<file path="src/rtl/framebuffer_pkg.sv">
// Purpose: shared types for the framebuffer replay scanner (replay mode, FSM state, scan direction).
// Latency: n/a (types and a width helper only).
// Backpressure: n/a.
package framebuffer_pkg;

    typedef enum logic [1:0] {
        FWD      = 2'b00,
        REV      = 2'b01,
        PINGPONG = 2'b10,
        STEP     = 2'b11
    } replay_mode_e;

    typedef enum logic {
        ST_IDLE = 1'b0,
        ST_SCAN = 1'b1
    } state_e;

    typedef enum logic {
        DIR_FWD = 1'b0,
        DIR_REV = 1'b1
    } dir_e;

    // Frame-index width; a single-frame ring still needs a 1-bit index.
    function automatic int fidx_width(input int n);
        return (n > 1) ? $clog2(n) : 1;
    endfunction

endpackage

</file>
<file path="src/rtl/frame_seq_next.sv">
// Purpose: computes the frame that follows the current one (index, ping-pong direction, row base).
// Latency: combinational.
// Backpressure: none; the caller decides when to take the result.
//
// Ports:
//   cur_idx/cur_base/cur_dir  frame currently being scanned and its row base / ping-pong direction
//   mode                      replay mode sampled at the frame boundary
//   nxt_idx/nxt_base/nxt_dir  the frame to scan after an advance
module frame_seq_next
    import framebuffer_pkg::*;
#(
    parameter int NUM_FRAME      = 16,
    parameter int ROWS_PER_FRAME = 300,
    parameter int ROW_W          = 15,
    parameter int FIDX_W         = 4
) (
    input  logic [FIDX_W-1:0] cur_idx,
    input  logic [ROW_W-1:0]  cur_base,
    input  dir_e              cur_dir,
    input  replay_mode_e      mode,
    output logic [FIDX_W-1:0] nxt_idx,
    output logic [ROW_W-1:0]  nxt_base,
    output dir_e              nxt_dir
);

    localparam logic [FIDX_W-1:0] LAST_IDX  = FIDX_W'(NUM_FRAME - 1);
    localparam logic [ROW_W-1:0]  STRIDE    = ROW_W'(ROWS_PER_FRAME);
    // Base of the top frame is a constant, so the wrap never needs a multiplier.
    localparam logic [ROW_W-1:0]  LAST_BASE = ROW_W'((NUM_FRAME - 1) * ROWS_PER_FRAME);

    logic go_up;

    always_comb begin
        go_up   = 1'b1;
        nxt_dir = cur_dir;
        case (mode)
            FWD, STEP: go_up = 1'b1;
            REV:       go_up = 1'b0;
            PINGPONG: begin
                // Turn around at either end so the end frame is shown only once.
                if (cur_dir == DIR_FWD) begin
                    if (cur_idx == LAST_IDX) begin
                        nxt_dir = DIR_REV;
                        go_up   = 1'b0;
                    end
                end else begin
                    go_up = 1'b0;
                    if (cur_idx == '0) begin
                        nxt_dir = DIR_FWD;
                        go_up   = 1'b1;
                    end
                end
            end
            default: go_up = 1'b1;
        endcase

        // A one-frame ring wraps onto itself in every mode, keeping idx at 0.
        if (go_up) begin
            if (cur_idx == LAST_IDX) begin
                nxt_idx  = '0;
                nxt_base = '0;
            end else begin
                nxt_idx  = cur_idx + FIDX_W'(1);
                nxt_base = cur_base + STRIDE;
            end
        end else begin
            if (cur_idx == '0) begin
                nxt_idx  = LAST_IDX;
                nxt_base = LAST_BASE;
            end else begin
                nxt_idx  = cur_idx - FIDX_W'(1);
                nxt_base = cur_base - STRIDE;
            end
        end
    end

endmodule

</file>
<file path="src/rtl/framebuffer_replay.sv">
// Purpose: replays a ring of frames stored in SDRAM by generating the pixel read address stream.
// Latency: all outputs registered; first pixel appears the cycle after IDLE sees hold drop.
// Backpressure: none; busy/drawBlack/~replay abandon the scan and park the FSM in IDLE.
//
// Ports:
//   clk, reset      single clock domain, asynchronous active-high reset
//   busy, drawBlack writer / clear activity; either one holds the scanner idle
//   replay          replay enable
//   mode            00 forward, 01 reverse, 10 ping-pong, 11 step
//   step            single-cycle pulse advancing one frame in step mode
//   last_idx        last written frame; replay starts at the frame after it
//   raddr           {row, column} read address
//   frame_idx       frame being scanned
//   frame_start     pulse on pixel 0 of every frame scan (including rescans)
//   active          high while scanning
module framebuffer_replay
    import framebuffer_pkg::*;
#(
    parameter int  NUM_FRAME      = 16,
    parameter int  ROWS_PER_FRAME = 300,
    parameter int  COL_W          = 10,
    parameter int  ROW_W          = 15,
    parameter int  HOLD_CYCLES    = 2500,
    localparam int FIDX_W         = fidx_width(NUM_FRAME)
) (
    input  logic                   clk,
    input  logic                   reset,
    input  logic                   busy,
    input  logic                   drawBlack,
    input  logic                   replay,
    input  logic [1:0]             mode,
    input  logic                   step,
    input  logic [FIDX_W-1:0]      last_idx,
    output logic [ROW_W+COL_W-1:0] raddr,
    output logic [FIDX_W-1:0]      frame_idx,
    output logic                   frame_start,
    output logic                   active
);

    localparam int ROWC_W = (ROWS_PER_FRAME > 1) ? $clog2(ROWS_PER_FRAME) : 1;
    localparam int HC_W   = (HOLD_CYCLES > 0) ? $clog2(HOLD_CYCLES + 1) : 1;

    localparam logic [ROWC_W-1:0] LAST_ROW = ROWC_W'(ROWS_PER_FRAME - 1);
    localparam logic [COL_W-1:0]  LAST_COL = '1;
    localparam logic [HC_W-1:0]   HOLD_MAX = HC_W'(HOLD_CYCLES);
    localparam logic [FIDX_W-1:0] LAST_IDX = FIDX_W'(NUM_FRAME - 1);
    localparam logic [ROW_W-1:0]  STRIDE   = ROW_W'(ROWS_PER_FRAME);

    // The whole ring must be addressable with ROW_W row bits.
    if (NUM_FRAME * ROWS_PER_FRAME > (1 << ROW_W)) begin : g_row_w_check
        $error("framebuffer_replay: NUM_FRAME*ROWS_PER_FRAME does not fit in ROW_W row bits");
    end

    state_e                 state, state_d;
    dir_e                   dir, dir_d, nxt_dir;
    replay_mode_e           mode_e;
    logic [ROW_W-1:0]       base, base_d, nxt_base, idle_base, row_addr;
    logic [ROWC_W-1:0]      row, row_d;
    logic [COL_W-1:0]       col, col_d;
    logic [HC_W-1:0]        hold_cnt, hold_cnt_d;
    logic [FIDX_W-1:0]      idx_d, nxt_idx, idle_idx;
    logic                   step_latched, step_latched_d;
    logic [ROW_W+COL_W-1:0] raddr_d;
    logic                   frame_start_d, active_d;
    logic                   hold, last_pixel, advance;

    assign mode_e     = replay_mode_e'(mode);
    assign hold       = busy | drawBlack | ~replay;
    assign last_pixel = (row == LAST_ROW) && (col == LAST_COL);
    // A step arriving on the last pixel itself is honoured, not deferred a frame.
    assign advance    = (mode_e == STEP) ? (step_latched | step) : (hold_cnt >= HOLD_MAX);

    // Replay resumes at the oldest frame: the one after the last written.
    assign idle_idx   = (last_idx >= LAST_IDX) ? '0 : last_idx + FIDX_W'(1);
    assign idle_base  = STRIDE * ROW_W'(idle_idx);

    frame_seq_next #(
        .NUM_FRAME      (NUM_FRAME),
        .ROWS_PER_FRAME (ROWS_PER_FRAME),
        .ROW_W          (ROW_W),
        .FIDX_W         (FIDX_W)
    ) u_seq (
        .cur_idx  (frame_idx),
        .cur_base (base),
        .cur_dir  (dir),
        .mode     (mode_e),
        .nxt_idx  (nxt_idx),
        .nxt_base (nxt_base),
        .nxt_dir  (nxt_dir)
    );

    always_comb begin
        state_d        = state;
        idx_d          = frame_idx;
        base_d         = base;
        row_d          = row;
        col_d          = col;
        hold_cnt_d     = hold_cnt;
        dir_d          = dir;
        step_latched_d = step_latched;
        frame_start_d  = 1'b0;
        active_d       = 1'b0;

        case (state)
            ST_IDLE: begin
                idx_d          = idle_idx;
                base_d         = idle_base;
                row_d          = '0;
                col_d          = '0;
                hold_cnt_d     = '0;
                dir_d          = DIR_FWD;
                step_latched_d = 1'b0;
                if (!hold) begin
                    state_d       = ST_SCAN;
                    frame_start_d = 1'b1;
                    active_d      = 1'b1;
                end
            end
            ST_SCAN: begin
                if (hold) begin
                    // Abandon the frame; IDLE reloads everything.
                    state_d = ST_IDLE;
                    row_d   = '0;
                    col_d   = '0;
                end else begin
                    active_d = 1'b1;
                    if (hold_cnt < HOLD_MAX) begin
                        hold_cnt_d = hold_cnt + HC_W'(1);
                    end
                    if (step) begin
                        step_latched_d = 1'b1;
                    end
                    if (!last_pixel) begin
                        if (col == LAST_COL) begin
                            col_d = '0;
                            row_d = row + ROWC_W'(1);
                        end else begin
                            col_d = col + COL_W'(1);
                        end
                    end else begin
                        // Back-to-back rescan or next frame; either way pixel 0 follows.
                        row_d         = '0;
                        col_d         = '0;
                        frame_start_d = 1'b1;
                        if (advance) begin
                            idx_d      = nxt_idx;
                            base_d     = nxt_base;
                            dir_d      = nxt_dir;
                            hold_cnt_d = '0;
                            if (mode_e == STEP) begin
                                step_latched_d = 1'b0;
                            end
                        end
                    end
                end
            end
            default: state_d = ST_IDLE;
        endcase
    end

    assign row_addr = base_d + ROW_W'(row_d);
    assign raddr_d  = active_d ? {row_addr, col_d} : '0;

    always_ff @(posedge clk or posedge reset) begin
        if (reset) begin
            state        <= ST_IDLE;
            frame_idx    <= '0;
            base         <= '0;
            row          <= '0;
            col          <= '0;
            hold_cnt     <= '0;
            dir          <= DIR_FWD;
            step_latched <= 1'b0;
            raddr        <= '0;
            frame_start  <= 1'b0;
            active       <= 1'b0;
        end else begin
            state        <= state_d;
            frame_idx    <= idx_d;
            base         <= base_d;
            row          <= row_d;
            col          <= col_d;
            hold_cnt     <= hold_cnt_d;
            dir          <= dir_d;
            step_latched <= step_latched_d;
            raddr        <= raddr_d;
            frame_start  <= frame_start_d;
            active       <= active_d;
        end
    end

endmodule

</file>
<file path="config.mk">
export PLATFORM = asap7
export DESIGN_NAME = framebuffer_replay
export DESIGN_NICKNAME = d
export VERILOG_FILES = /design/src/rtl/framebuffer_pkg.sv /design/src/rtl/frame_seq_next.sv /design/src/rtl/framebuffer_replay.sv
export SDC_FILE = /design/constraint.sdc
export NUM_CORES = 1
export LEC_CHECK = 0
export ABC_AREA = 1
export BUFFER_PORTS_ARGS = -buffer_cell BUFx2_ASAP7_75t_R
export CAP_MARGIN = 25
export CELL_PAD_IN_SITES_DETAIL_PLACEMENT = 1
export CELL_PAD_IN_SITES_GLOBAL_PLACEMENT = 1
export CORE_UTILIZATION = 49
export CORNER = WC
export DETAILED_ROUTE_END_ITERATION = 10
export GPL_ROUTABILITY_DRIVEN = 0
export PLACE_DENSITY_LB_ADDON = 0.05
export SETUP_SLACK_MARGIN = 5.0
export SYNTH_ARGS = -nofsm -noshare
export SYNTH_HDL_FRONTEND = slang
export SYNTH_HIERARCHICAL = 1
export SYNTH_MINIMUM_KEEP_SIZE = 0
export SYNTH_SLANG_ARGS = --single-unit
</file>
<file path="constraint.sdc">
# times in ps, capacitances in fF
create_clock -name clk -period 780 [get_ports clk]
set_input_delay 39 -clock clk [delete_from_list [all_inputs] [get_ports clk]]
set_output_delay 39 -clock clk [all_outputs]
set_load 10 [all_outputs]
</file>
<file path="asap7_excerpts/config.mk">
# Some lines of asap7/config.mk
# The design's config.mk overrides what is set with ?=.
export DONT_USE_CELLS          = *x1p*_ASAP7* *xp*_ASAP7*
export DONT_USE_CELLS          += SDF* ICG*
export IO_PLACER_H             ?= M4
export IO_PLACER_V             ?= M5
export MIN_ROUTING_LAYER       ?= M2
export MIN_CLK_ROUTING_LAYER   ?= M4
export MAX_ROUTING_LAYER       ?= M7
</file>
<file path="asap7_excerpts/tech.lef">
# Some lines of asap7/lef/asap7_tech_1x_201209.lef
LAYER M2
  TYPE ROUTING ;
  DIRECTION HORIZONTAL ;
  WIDTH 0.018 ;
  PITCH 0.045 0.036 ;
END M2
LAYER M3
  TYPE ROUTING ;
  DIRECTION VERTICAL ;
  PITCH 0.036 ;
  WIDTH 0.018 ;
END M3
LAYER M4
  TYPE ROUTING ;
  DIRECTION HORIZONTAL ;
  PITCH 0.048 ;
  WIDTH 0.024 ;
END M4
LAYER M5
  TYPE ROUTING ;
  DIRECTION VERTICAL ;
  PITCH 0.048 ;
  WIDTH 0.024 ;
END M5
LAYER M6
  TYPE ROUTING ;
  DIRECTION HORIZONTAL ;
  PITCH 0.064 ;
  WIDTH 0.032 ;
END M6
LAYER M7
  TYPE ROUTING ;
  DIRECTION VERTICAL ;
  PITCH 0.064 ;
  WIDTH 0.032 ;
  TYPE ROUTING ;
  DIRECTION VERTICAL ;
END M7
# Some lines of asap7/lef/asap7sc7p5t_28_R_1x_220121a.lef
SITE asap7sc7p5t
  CLASS CORE ;
  SIZE 0.054 BY 0.270 ;
END asap7sc7p5t
</file>
<file path="asap7_excerpts/setRC.tcl">
# Some lines of asap7/setRC.tcl
# kohm/um and fF/um, for estimates until the routed wires are extracted.
set_layer_rc -layer M2 -resistance 4.62311E-02 -capacitance 1.84542E-01
set_layer_rc -layer M3 -resistance 3.63251E-02 -capacitance 1.53955E-01
set_layer_rc -layer M4 -resistance 2.03083E-02 -capacitance 1.89434E-01
set_layer_rc -layer M5 -resistance 1.93005E-02 -capacitance 1.71593E-01
set_layer_rc -layer M6 -resistance 1.18619E-02 -capacitance 1.76146E-01
set_layer_rc -layer M7 -resistance 1.25311E-02 -capacitance 1.47030E-01
set_wire_rc -signal -resistance 3.23151E-02 -capacitance 1.73323E-01
set_wire_rc -clock -resistance 5.13971E-02 -capacitance 1.44549E-01
</file>
<file path="asap7_excerpts/cells.lib">
/* Parts of the Liberty data used for synthesis and timing (excerpt, values as in the source). It
   holds, for a selection of cell families, the type with the most total area after synthesis of run
   1. Some cells of the worst setup path after synthesis of run 1 are included. Delay tables are
   given for some arcs of that path, cut to the rows and columns near its slews and loads. Of an
   arc's conditions, only those that set its delay on the path are kept. The other tables are
   samples, cut to their first index points. All files have the units and conditions of the first.
   Other cells, attributes and tables are omitted. */
/* asap7/lib/NLDM/asap7sc7p5t_AO_RVT_SS_nldm_211120.lib.gz */
library (asap7sc7p5t_AO_RVT_SS_nldm_211120) {
  delay_model : table_lookup;
  capacitive_load_unit (1,ff);
  leakage_power_unit : "1pW";
  time_unit : "1ps";
  voltage_unit : "1V";
  nom_temperature : 100;
  nom_voltage : 0.63;
  operating_conditions (PVT_0P63V_100C) {
    process : 1;
    temperature : 100;
    voltage : 0.63;
  }
  lu_table_template (delay_template_7x7_x1) {
    variable_1 : input_net_transition;
    variable_2 : total_output_net_capacitance;
  }
  cell (AOI21x1_ASAP7_75t_R) {
    area : 0.11664;
    pin (Y) {
      direction : output;
      function : "(!A1 * !B) + (!A2 * !B)";
      timing () {
        related_pin : "B";
        timing_sense : negative_unate;
        timing_type : combinational;
        when : "(A1 * !A2)";
        cell_rise (delay_template_7x7_x1) {
          index_1 ("10, 20, 40");
          index_2 ("5.76, 11.52, 23.04");
          values ( \
            "48.9096, 85.3163, 158.189", \
            "51.896, 88.2735, 161.183", \
            "58.305, 94.8436, 167.674" \
          );
        }
      }
    }
    pin (A1) {
      direction : input;
      capacitance : 1.02945;
      rise_capacitance : 1.02081;
      fall_capacitance : 1.02945;
    }
    pin (A2) {
      direction : input;
      capacitance : 0.885352;
      rise_capacitance : 0.885352;
      fall_capacitance : 0.883103;
    }
    pin (B) {
      direction : input;
      capacitance : 1.06635;
      rise_capacitance : 1.06635;
      fall_capacitance : 1.06424;
    }
  }
}
/* asap7/lib/NLDM/asap7sc7p5t_INVBUF_RVT_SS_nldm_220122.lib.gz */
library (asap7sc7p5t_INVBUF_RVT_SS_nldm_211120) {
  lu_table_template (delay_template_7x7_x1) {
    variable_1 : input_net_transition;
    variable_2 : total_output_net_capacitance;
  }
  cell (INVx2_ASAP7_75t_R) {
    area : 0.05832;
    pin (Y) {
      direction : output;
      function : "!A";
      timing () {
        related_pin : "A";
        timing_sense : negative_unate;
        timing_type : combinational;
        cell_fall (delay_template_7x7_x1) {
          index_1 ("80, 160");
          index_2 ("2.88, 5.76, 11.52");
          values ( \
            "31.2309, 43.3065, 60.842", \
            "42.288, 59.2652, 84.1483" \
          );
        }
      }
    }
    pin (A) {
      direction : input;
      capacitance : 1.10936;
      rise_capacitance : 1.10936;
      fall_capacitance : 1.10765;
    }
  }
}
/* asap7/lib/NLDM/asap7sc7p5t_OA_RVT_SS_nldm_211120.lib.gz */
library (asap7sc7p5t_OA_RVT_SS_nldm_211120) {
  lu_table_template (delay_template_7x7_x1) {
    variable_1 : input_net_transition;
    variable_2 : total_output_net_capacitance;
  }
  power_lut_template (power_template_7x7_x1) {
    variable_1 : input_transition_time;
    variable_2 : total_output_net_capacitance;
  }
  cell (OA21x2_ASAP7_75t_R) {
    area : 0.10206;
    pin (Y) {
      direction : output;
      function : "(A1 * B) + (A2 * B)";
      timing () {
        related_pin : "B";
        timing_sense : positive_unate;
        timing_type : combinational;
        when : "(A1 * !A2)";
        cell_rise (delay_template_7x7_x1) {
          index_1 ("10, 20, 40, 80");
          index_2 ("1.44, 2.88");
          values ( \
            "32.7354, 38.5181", \
            "35.238, 41.0318", \
            "40.1875, 45.9779", \
            "48.4416, 54.4008" \
          );
        }
      }
    }
    pin (A1) {
      direction : input;
      capacitance : 0.513005;
      rise_capacitance : 0.508331;
      fall_capacitance : 0.513005;
    }
    pin (A2) {
      direction : input;
      capacitance : 0.542924;
      rise_capacitance : 0.542924;
      fall_capacitance : 0.542145;
    }
    pin (B) {
      direction : input;
      capacitance : 0.531608;
      rise_capacitance : 0.531608;
      fall_capacitance : 0.525547;
    }
  }
  cell (OAI21x1_ASAP7_75t_R) {
    area : 0.11664;
    leakage_power () {
      value : 1909.21;
    }
    pin (Y) {
      direction : output;
      function : "(!A1 * !A2) + (!B)";
      internal_power () {
        related_pin : "B";
        when : "(!A1 * A2)";
        rise_power (power_template_7x7_x1) {
          index_1 ("5, 10");
          index_2 ("0.72, 1.44");
          values ( \
            "0.260313, 0.26357", \
            "0.255686, 0.258936" \
          );
        }
      }
    }
    pin (A1) {
      direction : input;
      capacitance : 1.02824;
      rise_capacitance : 1.02824;
      fall_capacitance : 1.01848;
    }
    pin (A2) {
      direction : input;
      capacitance : 0.874367;
      rise_capacitance : 0.874367;
      fall_capacitance : 0.872499;
    }
    pin (B) {
      direction : input;
      capacitance : 1.16756;
      rise_capacitance : 1.16664;
      fall_capacitance : 1.16756;
    }
  }
}
/* asap7/lib/NLDM/asap7sc7p5t_SEQ_RVT_SS_nldm_220123.lib */
library (asap7sc7p5t_SEQ_RVT_SS_nldm_220123) {
  power_lut_template (passive_power_template_7x1) {
    variable_1 : input_transition_time;
  }
  cell (DFFASRHQNx1_ASAP7_75t_R) {
    area : 0.37908;
    leakage_power () {
      value : 4004.39;
    }
    pin (QN) {
      direction : output;
      function : "IQN";
    }
    pin (CLK) {
      direction : input;
      capacitance : 0.433982;
      rise_capacitance : 0.433982;
      fall_capacitance : 0.433396;
      internal_power () {
        when : "(!D * !RESETN * !SETN * !QN)";
        rise_power (passive_power_template_7x1) {
          index_1 ("5, 10");
          values ( \
            "0.212268, 0.210696" \
          );
        }
      }
    }
    pin (D) {
      direction : input;
      capacitance : 0.527811;
      rise_capacitance : 0.527811;
      fall_capacitance : 0.521693;
    }
    pin (RESETN) {
      direction : input;
      capacitance : 0.704025;
      rise_capacitance : 0.704025;
      fall_capacitance : 0.701066;
    }
    pin (SETN) {
      direction : input;
      capacitance : 1.02641;
      rise_capacitance : 1.02641;
      fall_capacitance : 1.0259;
    }
    ff (IQN,IQNN) {
      clear : "!SETN";
      clocked_on : "CLK";
      next_state : "!D";
      preset : "!RESETN";
    }
  }
}
/* asap7/lib/NLDM/asap7sc7p5t_SIMPLE_RVT_SS_nldm_211120.lib.gz */
library (asap7sc7p5t_SIMPLE_RVT_SS_nldm_211120) {
  lu_table_template (delay_template_7x7_x1) {
    variable_1 : input_net_transition;
    variable_2 : total_output_net_capacitance;
  }
  cell (NAND2x1_ASAP7_75t_R) {
    area : 0.08748;
    leakage_power () {
      value : 1019.9;
    }
    pin (Y) {
      direction : output;
      function : "(!A) + (!B)";
    }
    pin (A) {
      direction : input;
      capacitance : 0.924899;
      rise_capacitance : 0.924899;
      fall_capacitance : 0.89242;
    }
    pin (B) {
      direction : input;
      capacitance : 0.924444;
      rise_capacitance : 0.924352;
      fall_capacitance : 0.924444;
    }
  }
  cell (NOR2x1_ASAP7_75t_R) {
    area : 0.08748;
    leakage_power () {
      value : 1352.53;
    }
    pin (Y) {
      direction : output;
      function : "(!A * !B)";
    }
    pin (A) {
      direction : input;
      capacitance : 0.940205;
      rise_capacitance : 0.913092;
      fall_capacitance : 0.940205;
    }
    pin (B) {
      direction : input;
      capacitance : 0.955654;
      rise_capacitance : 0.955654;
      fall_capacitance : 0.953931;
    }
  }
  cell (NOR2x2_ASAP7_75t_R) {
    area : 0.1458;
    pin (Y) {
      direction : output;
      function : "(!A * !B)";
      timing () {
        related_pin : "A";
        timing_sense : negative_unate;
        timing_type : combinational;
        cell_fall (delay_template_7x7_x1) {
          index_1 ("20, 40, 80");
          index_2 ("2.88, 5.76");
          values ( \
            "21.0261, 28.1682", \
            "28.217, 35.8655", \
            "38.6908, 49.063" \
          );
        }
      }
    }
    pin (A) {
      direction : input;
      capacitance : 1.81013;
      rise_capacitance : 1.75854;
      fall_capacitance : 1.81013;
    }
    pin (B) {
      direction : input;
      capacitance : 1.92722;
      rise_capacitance : 1.92722;
      fall_capacitance : 1.9247;
    }
  }
}
</file>
---- Use of the excerpt's cells after synthesis of run 1 ----
instances and area
  cell              number  area (µm²)
  DFFASRHQNx1       69      26.157
  OAI21x1           78      9.098
  NAND2x1           93      8.136
  NOR2x1            84      7.348
  AOI21x1           60      6.998
  NOR2x2            12      1.750
  OA21x2            15      1.531
  INVx2             8       0.467
  other types (33)  378     32.338
  all cells         797     93.822

---- Cell delays on the worst setup path before layout of run 1 ----
Ideal clock, no wire load.
launch
  path kind ............................... flip-flop to flip-flop
  clock arrival at the launching flip-flop .. 0.0 ps
arc by arc
  cell         arc        edge in and out  input slew (ps)  fanout  output load (fF)  cell delay (ps)
  DFFASRHQNx1  CLK to QN  rise to fall     0.0              1       0.58              76.7
  INVx1        A to Y     fall to rise     33.1             6       15.80             116.7
  INVx1        A to Y     rise to fall     226.6            3       2.96              70.1
  NAND2x1      A to Y     fall to rise     79.6             3       2.74              55.0
  NOR2x1       B to Y     rise to fall     63.3             2       1.64              32.7
  AOI21x1      B to Y     fall to rise     32.5             7       6.62              61.4
  INVx2        A to Y     rise to fall     103.7            4       3.98              39.7
  OAI22x1      A1 to Y    fall to rise     43.0             2       1.60              30.2
  AOI21x1      A1 to Y    rise to fall     47.5             3       3.01              35.3
  AOI21x1      A2 to Y    fall to rise     42.3             4       3.59              42.7
  NOR2x1       A to Y     rise to fall     64.8             5       3.34              46.7
  NAND2x1      A to Y     fall to rise     50.9             3       3.55              50.3
  NOR2x2       A to Y     rise to fall     66.4             2       3.04              35.7
  NAND2x2      B to Y     fall to rise     35.5             2       1.88              23.8
  NAND2x1      B to Y     rise to fall     34.6             2       1.43              21.1
  AOI21x1      A2 to Y    fall to rise     23.6             1       0.53              18.2
  OA21x2       B to Y     rise to rise     27.1             1       0.53              33.3
end of the path
  arrival ................................. 789.6 ps
  data required time ...................... 745.8 ps
  path slack .............................. -43.8 ps

==> out/metrics.yaml, run 1 <==
outcome: "finished clean"
finalNonFillerCells: 1029
critPathRequiredTime_ps: 848
switching_share_pct: 45.2
io_pins: 43
grt_pass1_vias: 6755
critPathArrivalTime_ps: 820
finalMaxSlewViolations: 0
power.internal_w: 0.000109
vias: 6959
dieArea_um2: 251
fin_crit_sh_pct: 96.4
yosys_most_used_dff: "DFFASRHQNx1"
criticalPathCategory: "reg2reg"
syn2layout_area_growth_pct: 12.3
core-area_um2: 186
port_buffers: 42
setup_tns_ps: 0
start_util_pct: 50.5
end_kind: "flop"
overflow: 0
avgSynthCellArea_um2: 0.118
hold_viol: 0
clk_pin_slew_ps: 41
ant_nets: 0
track_usage_pct: 10.5
clock_skew_ps: 7.46
ys_async_sr_fraction_pct: 100
startpoint_type: "flop"
drt-m2-wl_um: 810
synth-seq-cells: 69
clk_path_buf_depth: 2
syn_inst: 797
crit_fanout: 7
post-dp-hpwl_mm: 1.73
maxCapViolations: 0
rr_endpoint: "raddr[18]$_DFF_PP0_"
comb_power_share_pct: 41.7
fillCellCount: 1439
sequentialPowerShare_pct: 27.4
wl_m4_um: 116
final_nets: 937
cts.sinks: 69
relSlewSlack_pct: 31.2
routedWlPerCell_um: 2.06
htree_levels: 3
ff2ff_setup_slack_ps: 28
drt_iter0_drc: 69
max_freq_mhz: 1330
dp_cells: 1002
synth_warnings: 33
std_cell_rows: 50
cts_buffers: 9
grt_pass1_wl_mm: 3.36
die_w_um: 15.8
yosysSeqAreaShare_pct: 27.9
drc: 0
m3_length_mm: 1.15
holdPathEnd: "step_latched$_DFFE_PP0P_"
first_pass_iters: 6
crit-reg2reg-launch: "raddr[4]$_DFF_PP0_"
setup_violations: 0
die_y_um: 15.8
rsz0062_at_grt: "yes"
hold_depth: 3
drive_above_1_share_pct: 21.3
utilization_pct: 56.7
netlist_area_um2: 93.8
switchingPower_w: 0.0000911
hold_path.class: "in2reg"
grt_max_degree: 47
diodes: 0
powerDensity_nw_per_um2: 1910
ir_worst_vdd_mv: 0.916
cts_tree: "built"
clk_latency_ps: 96
synthDistinctLibCells: 41
rr_worst_depth: 18
viasPerCell: 6.76
wl_mm: 2.12
cts-root-buf: "BUFx4"
pwr-share-clk_pct: 30.8
worstMarginPinSlew_ps: 220
total_leakage_power_nw: 1040
post-route-min-period_ps: 752
hp-start: "step"
[repair_timing]
| action | 4_1_cts | 5_1_grt |
|---|---|---|
| hold buffers | 1 | 0 |
| pin swaps | 0 | 3 |
| setup buffers | 2 | 8 |
| gates resized for setup | 0 | 5 |
| hold endpoints to repair | 42 | 0 |
| setup endpoints to repair | 2 | 8 |
[kinds of logic after synthesis]
group | Yosys count | synth area share (%)
other | 1 | 0.0466
adders and majority gates | 1 | 0.218
DFF | 69 | 27.9
buffers and inverters | 203 | 10.8
and+or+nand+nor | 299 | 32.6
xor gates and xnor gates | 26 | 4.44
AOI/OAI and AO/OA | 198 | 24.0
[cells in the mapped netlist (2+ instances only)]
master	number	area share, %
AO32x1	6	0.75
AO22x1	2	0.28
NOR3x1	13	2.2
NOR2x2	12	1.9
AND4x1	3	0.33
NAND2x2	9	1.4
OAI21x1	78	9.7
INVx1	167	7.8
NAND2x1	93	8.7
BUFx3	6	0.56
NOR2x1	84	7.8
AO221x1	4	0.62
INVx2	8	0.50
DFFASRHQNx1	69	28
OAI22x1	3	0.47
BUFx2	15	1.2
OA21x2	15	1.6
AND2x2	17	1.6
INVx4	3	0.28
OR2x2	5	0.47
AO21x1	26	2.4
XNOR2x2	3	0.51
OR3x1	8	0.75
NOR3x2	2	0.62
XOR2x2	23	3.9
AND3x1	28	2.6
AOI21x1	60	7.5
NAND3x1	22	3.8
[routing by layer]
metal | track usage, % | part of all wire (%) | vias to the layer above
M7 | 0 | 0 | -
M2 | 22.8 | 38 | 3978
M4 | 1.48 | 5.5 | 40
M6 | 0 | 0 | 0
M5 | 2.21 | 2.0 | 0
M1 | - | - | 2683
M3 | 24.0 | 54 | 258
[stage by stage]
step | worst slack, ps | hold WS [ps] | instance area, µm² | power, W
after floorplan | 21.5 | 89.8 | 96.9 | 0.000130
after global placement | 26.2 | 93.9 | 102 | 0.000139
after detailed placement | 6.35 | 95.7 | 102 | 0.000140
after CTS | 5.44 | 8.94 | 104 | 0.000202
after global routing | -2.07 | 7.97 | 105 | 0.000209
final | 28.4 | 11.9 | 105 | 0.000201
[worst max-delay path, stage by stage (launching register included)]
cell	delay, ps
DFFASRHQNx1	110
NOR2x1	43
NAND2x2	36
NOR3x2	31
INVx4	20
NOR2x2	36
INVx4	23
OAI21x1	33
BUFx2	52
AOI21x1	36
NOR2x2	35
NOR2x2	26
NOR2x2	40
NAND2x1	56
NOR2x2	35
NAND2x2	25
NAND2x1	24
AOI21x1	20
OA21x2	37
[registers in the layout, indices dropped and copies added, names as in the netlist]
signal,count
frame_start,1
hold_cnt,12
frame_idx,4
step_latched,1
row,9
state,1
raddr,25
dir,1
base,15
[how the worst max path moves through the flow]
stage	endpoint	from	depth (start not counted)	slack [ps]
floorplan	raddr[18]$_DFF_PP0_	frame_idx[0]$_DFFE_PP0P_	17	21
global placement	raddr[18]$_DFF_PP0_	raddr[0]$_DFF_PP0_	18	26
detailed placement	raddr[18]$_DFF_PP0_	raddr[0]$_DFF_PP0_	17	6
CTS	raddr[18]$_DFF_PP0_	raddr[4]$_DFF_PP0_	17	5
global route	raddr[18]$_DFF_PP0_	raddr[4]$_DFF_PP0_	18	-2
finish	raddr[18]$_DFF_PP0_	raddr[4]$_DFF_PP0_	18	28
[power groups by stage]
stage          registers, W  clock network [W]   logic, W
2_1_floorplan     0.0000567                  0  0.0000734
3_3_place_gp      0.0000568                  0  0.0000821
3_5_place_dp      0.0000569                  0  0.0000831
4_1_cts           0.0000553          0.0000631  0.0000835
5_1_grt           0.0000554          0.0000656  0.0000881
6_report          0.0000552          0.0000621  0.0000840
[cell usage in the layout (no fill, tap or decap), drive strengths merged]
cell type,netlist,final
OR3,8,8
TIEHI,1,69
XOR2,23,23
OR2,5,5
DFFASRHQN,69,69
AOI21,60,60
XNOR2,3,3
NAND3,23,23
OA211,1,1
OR4,1,1
AND2,17,17
AO32,6,6
AO221,4,4
AND4,3,3
OA21,15,15
AND3,28,28
OAI21,78,78
INV,179,183
AND5,1,1
AO22,2,2
CKINVDC,0,1
OA22,1,1
BUF,24,83
NOR2,96,96
AOI211,1,1
NAND2,102,102
FA,1,1
NOR3,15,15
AOI221,1,1
OAI22,3,3
AO21,26,26
[cell type report]
cell class                      count  area, µm²  share of cell area, %
Multi-Input combinational cell    524       57.8                   54.9
Sequential cell                    69       26.2                   24.8
Inverter                          179       8.19                   7.78
Timing Repair Buffer               72       5.26                   5.00
Tie cell                           69       3.02                   2.86
Tap cell                          100       2.92                   2.77
Clock buffer                       11       1.33                   1.26
Clock inverter                      5      0.685                  0.650
Note: power is estimated with default switching activity, not from simulation.
==> inputs of run 2 (changes only) <==
--- a/config.mk
+++ b/config.mk
@@ -14,7 +14,7 @@
 export CORNER = WC
 export DETAILED_ROUTE_END_ITERATION = 10
 export GPL_ROUTABILITY_DRIVEN = 0
-export PLACE_DENSITY_LB_ADDON = 0.05
+export PLACE_DENSITY = 0.92
 export SETUP_SLACK_MARGIN = 5.0
 export SYNTH_ARGS = -nofsm -noshare
 export SYNTH_HDL_FRONTEND = slang
==> constraint.sdc (replaced) <==
# times in ps, capacitances in fF
create_clock -name clk -period 778 [get_ports clk]
set_input_delay 38.9 -clock clk [delete_from_list [all_inputs] [get_ports clk]]
set_output_delay 38.9 -clock clk [all_outputs]
set_load 10 [all_outputs]
==> run 2 against run 1 <==
Sequential power hardly changed. Critical path type unchanged. Worst hold slack worse by 1.7 ps. First-iteration DRC count rose by 42%. Cell area shrank 0.32%. Largest cell class unchanged. Largest power group unchanged.
==> out/metrics.yaml, run 2 (synthesis gave the netlist of run 1 again) <==
ir_worst_vdd_mv: 0.684
drt_iter0_drc: 98
io_pins: 43
grt_pass1_vias: 6707
max_freq_mhz: 1350
setup_tns_ps: 0
critPathArrivalTime_ps: 805
first_pass_iters: 4
most-common-layout-cells: "160 x INVx1, 89 x NAND2x1, 84 x NOR2x1"
clk_path_buf_depth: 2
path_cells: "NOR2x1 > NAND2x2 > NOR3x2 > INVx4 > NOR2x2 > NOR2x2 > INVx3 > NOR3x2 > INVx1 > AOI21x1 > FAx1 > AOI21x1 > INVx1 > AOI21x1 > NAND2x2 > NAND2x1 > AOI21x1 > OA21x2"
htree_levels: 3
sequentialPowerShare_pct: 27.6
outcome: "finished clean"
worstMarginPinSlew_ps: 200
clk_pin_slew_ps: 40
m3_length_mm: 1.09
wl_mm: 2.01
vias: 6807
track_usage_pct: 10.2
diodes: 0
end_kind: "flop"
final_cell_area_um2: 105
hold_path.class: "in2async"
cpPeakStageDelay_ps: 110
post-route-min-period_ps: 739
largest-register: "raddr"
viasPerCell: 6.65
cts-root-buf: "BUFx4"
dieArea_um2: 251
start_util_pct: 50.5
rr_worst_depth: 18
routedWlPerCell_um: 1.97
setup_violations: 0
crit_top_cell: "AOI21x1"
cts_tree: "built"
comb_power_share_pct: 42.0
port_buffers: 42
drt-m2-wl_um: 744
power.internal_w: 0.000109
critPathRequiredTime_ps: 845
ant_nets: 0
fillCellCount: 1449
grt_pass1_wl_mm: 3.26
hold_viol: 0
final_nets: 931
post-dp-hpwl_mm: 1.62
overflow: 0
drc: 0
drive_above_1_share_pct: 21.3
relSlewSlack_pct: 37.4
seqCellArea_um2: 26.2
core-area_um2: 186
std_cell_rows: 50
grt_max_degree: 42
wl_m4_um: 142
clk_latency_ps: 95
final_common_cell: "INVx1"
placement.cell_area_um2: 102
multi_input_area_um2: 58.0
grtUsagem4_pct: 1.57
startpoint_type: "flop"
clock_skew_ps: 7.41
switchingPower_w: 0.0000908
criticalPathCategory: "reg2reg"
m3_usage_pct: 22.8
m2_usage_pct: 22.4
pwr-share-clk_pct: 30.4
crit_fanout: 7
cts_buffers: 9
busiest_layer: "M3"
maxCapViolations: 0
powerDensity_nw_per_um2: 1910
largest_registers: "raddr x25, base x15, hold_cnt x12"
cts.sinks: 69
rsz0062_at_grt: "yes"
largest_reg_flops: 25
total_leakage_power_nw: 1030
finalMaxSlewViolations: 0
cp_slowest_cell: "DFFASRHQNx1"
fin_crit_sh_pct: 94.9
switching_share_pct: 45.2
die_w_um: 15.8
syn2layout_area_growth_pct: 11.9
die_y_um: 15.8
==> run 2: cell count changes in the layout (fill, tap and decap cells not counted), moves of 2 or more <==
cell     change
BUFx2        -7
NAND2x1      -3
NAND2x2      +3
INVx1        -2
INVx6        +2
==> run 2: layout make-up <==
class	instances	area share, %
clock buffers	11	1.24
clock inverters	5	0.486
inverters	179	7.84
multi-input cells	524	55.3
flip-flops and latches	69	24.9
well taps	100	2.78
tie cells	69	2.87
repair buffers	66	4.61
==> run 2: path summary, 6_finish.rpt <==
check | from | end | slack [ps]
worst max-delay path | raddr[3]$_DFF_PP0_ | raddr[18]$_DFF_PP0_ | 39
worst min-delay path | reset | frame_start$_DFF_PP0_ | 10
max in group asynchronous | reset | row[7]$_DFF_PP0_ | 577
min in group clk | step | step_latched$_DFFE_PP0P_ | 13
worst max register to register | raddr[3]$_DFF_PP0_ | raddr[18]$_DFF_PP0_ | 39
worst min register to register | hold_cnt[11]$_DFFE_PP0P_ | hold_cnt[11]$_DFFE_PP0P_ | 93
==> run 2: power by group through the flow <==
stage	clock network (W)	registers, W	logic, W
2_1_floorplan	0	0.0000569	0.0000736
3_3_place_gp	0	0.0000570	0.0000817
3_5_place_dp	0	0.0000570	0.0000827
4_1_cts	0.0000615	0.0000555	0.0000832
5_1_grt	0.0000648	0.0000556	0.0000883
6_report	0.0000609	0.0000555	0.0000843
==> run 2: per-layer routing <==
layer / up-vias / part of all wire [%]
M2: 3823 / 37
M7: - / 0
M4: 34 / 7.1
M6: 0 / 0
M5: 0 / 1.6
M1: 2669 / -
M3: 281 / 54
==> run 2: repair_timing <==
| action | in CTS | in global routing |
|---|---|---|
| hold buffers | 1 | 0 |
| endpoints found under the setup margin | 1 | 8 |
| setup buffers | 1 | 3 |
| gates resized for setup | 0 | 11 |
| endpoints found under the hold margin | 40 | 0 |
| pin swaps | 0 | 3 |
==> run 2: metrics by stage <==
stage	cells	hold WS, ps	utilization [%]	setup WS (ps)	power (W)
after detailed placement	1002	95.2	55.0	10.3	0.000140
after global routing	1023	6.35	56.5	3.65	0.000209
after global placement	1002	94.0	55.0	19.5	0.000139
final	1023	10.1	56.5	39.5	0.000201
after CTS	1020	9.26	56.1	7.62	0.000200
after floorplan	865	89.8	-	19.5	0.000130
==> run 2: worst max-delay path: cells and delay by family, from the launching register on <==
family          cells  cell delay, ps
compound gates      5             163
buf+inv             4             110
simple gates        8             269
fa+ha+maj           1              53
flops               1             110
==> inputs of run 3 (changes only) <==
--- a/config.mk
+++ b/config.mk
@@ -7,14 +7,14 @@
 export LEC_CHECK = 0
 export ABC_AREA = 1
 export BUFFER_PORTS_ARGS = -buffer_cell BUFx2_ASAP7_75t_R
-export CAP_MARGIN = 25
+export CAP_MARGIN = 20
 export CELL_PAD_IN_SITES_DETAIL_PLACEMENT = 1
 export CELL_PAD_IN_SITES_GLOBAL_PLACEMENT = 1
-export CORE_UTILIZATION = 49
+export CORE_UTILIZATION = 53
 export CORNER = WC
 export DETAILED_ROUTE_END_ITERATION = 10
-export GPL_ROUTABILITY_DRIVEN = 0
-export PLACE_DENSITY = 0.92
+export GPL_ROUTABILITY_DRIVEN = 1
+export PLACE_DENSITY = 0.95
 export SETUP_SLACK_MARGIN = 5.0
 export SYNTH_ARGS = -nofsm -noshare
 export SYNTH_HDL_FRONTEND = slang
==> constraint.sdc (replaced) <==
# times in ps, capacitances in fF
create_clock -name clk -period 910 [get_ports clk]
set_input_delay 45.5 -clock clk [delete_from_list [all_inputs] [get_ports clk]]
set_output_delay 45.5 -clock clk [all_outputs]
set_load 10 [all_outputs]
==> run 3 against run 2 <==
The run now ends with hold timing unresolved. Sequential power fell by 15%. Wire length increased by 0.74%. Total power is 17% lower. Count of clock-buffer cells in the layout decreased by 1. Sequential share of layout area grew 0.49 points. Largest power group unchanged.
==> out/metrics.yaml, run 3 (synthesis gave the netlist of run 1 again) <==
outcome: "finished with violations"
violations: "hold timing"
startpoint_type: "flop"
track_usage_pct: 11.0
cts_tree: "built"
maxCapViolations: 0
most-common-layout-cells: "166 x INVx1, 93 x NAND2x1, 84 x NOR2x1"
start_util_pct: 54.7
grt_pass1_wl_mm: 3.29
routedWlPerCell_um: 2.03
die_w_um: 15.3
final_common_cell: "INVx1"
port_buffers: 42
largest-register: "raddr"
cts_setup_buffers: 0
grt_pass1_vias: 6704
diodes: 0
rsz0062_at_grt: "no"
fillCellCount: 1394
clk_pin_slew_ps: 41
fin_crit_sh_pct: 92.7
gp_congestion: 0.591
viasPerCell: 6.83
clk_path_buf_depth: 2
clk_latency_ps: 96
largest_registers: "raddr x25, base x15, hold_cnt x12"
multi_input_area_um2: 57.5
post-route-min-period_ps: 843
hold_path.class: "in2async"
worstMarginPinSlew_ps: 235
powerDensity_nw_per_um2: 1630
post-dp-hpwl_mm: 1.63
core-area_um2: 171
cts.sinks: 69
final_nets: 913
grt_max_degree: 50
cts_hold_buf: 0
first_pass_iters: 4
finalMaxSlewViolations: 0
critPathRequiredTime_ps: 977
max_freq_mhz: 1190
m3_usage_pct: 24.8
largest_reg_flops: 25
die_y_um: 15.3
ir_worst_vdd_mv: 0.704
grtUsagem4_pct: 1.69
total_power_w: 0.000167
cts_resized: 0
m2_usage_pct: 24.4
syn2layout_area_growth_pct: 9.77
seqCellArea_um2: 26.2
io_pins: 43
wl_mm: 2.03
dieArea_um2: 234
drt_iter0_drc: 120
hold_viol: 1
critPathArrivalTime_ps: 911
drive_above_1_share_pct: 18.3
total_leakage_power_nw: 993
cts_buffers: 9
cts-root-buf: "BUFx4"
criticalPathCategory: "reg2reg"
clock_skew_ps: 7.67
overflow: 0
htree_levels: 3
setup_violations: 0
holdWs_ps: -0.170
setup_tns_ps: 0
end_kind: "flop"
std_cell_rows: 48
crit_fanout: 13
drc: 0
ant_nets: 0
vias: 6834
busiest_layer: "M3"
relSlewSlack_pct: 26.4
==> run 3: changes by cell type in the layout (fill, tap and decap cells not counted), sizes merged <==
cell     previous run  this run
BUF                77        58
CKINVDC             0         1
==> run 3: metrics by stage <==
step                worst slack, ps  util (%)  area [µm²]  cells
detailed placement             77.0      59.0         101    985
finish                         66.7      60.1         103   1001
CTS                            67.4      60.1         103   1001
global route                   25.9      60.1         103   1001
floorplan                      86.2         -        96.8    865
global placement               99.8      59.0         101    985
==> run 3: final timing paths <==
check	start	slack [ps]	cells after the start	endpoint
min in group clk	step	23	3	step_latched$_DFFE_PP0P_
worst max-delay path	raddr[0]$_DFF_PP0_	67	17	raddr[18]$_DFF_PP0_
worst min-delay path	reset	-0.2	2	raddr[10]$_DFF_PP0_
worst min register to register	hold_cnt[11]$_DFFE_PP0P_	93	1	hold_cnt[11]$_DFFE_PP0P_
worst max register to register	raddr[0]$_DFF_PP0_	67	17	raddr[18]$_DFF_PP0_
max in group asynchronous	reset	715	3	base[8]$_DFF_PP0_
==> run 3: worst max-delay path, cell delays in order (launching register included) <==
cell and delay (ps):
DFFASRHQNx1 122, NOR2x2 45, NAND2x2 43, NOR3x2 47
INVx4 25, NOR2x2 38, INVx4 24, NOR3x1 76
NAND2x1 70, NAND2x1 43, FAx1 56, AOI21x1 35
INVx1 27, AOI21x1 42, NAND2x2 36, NAND2x1 23
AOI21x1 19, OA21x2 37
==> run 3: power by group <==
part	internal, W	switching (W)
Clock	0.0000197	0.0000294
Combinational	0.0000233	0.0000468
Sequential	0.0000460	0.00000124
Total	0.0000890	0.0000774
==> run 3: cell type report <==
class | instances | area share (%)
clock buffers | 10 | 1.06
clock inverters | 6 | 0.736
inverters | 179 | 7.90
multi-input cells | 524 | 55.9
flip-flops and latches | 69 | 25.4
well taps | 96 | 2.72
tie cells | 69 | 2.93
repair buffers | 48 | 3.40
==> run 3: metal layers <==
layer | wire length [µm] | part of all wire, %
M2 | 750 | 37
M3 | 1100 | 54
M4 | 146 | 7.2
M5 | 30 | 1.5
M6 | 0 | 0
M7 | 0 | 0
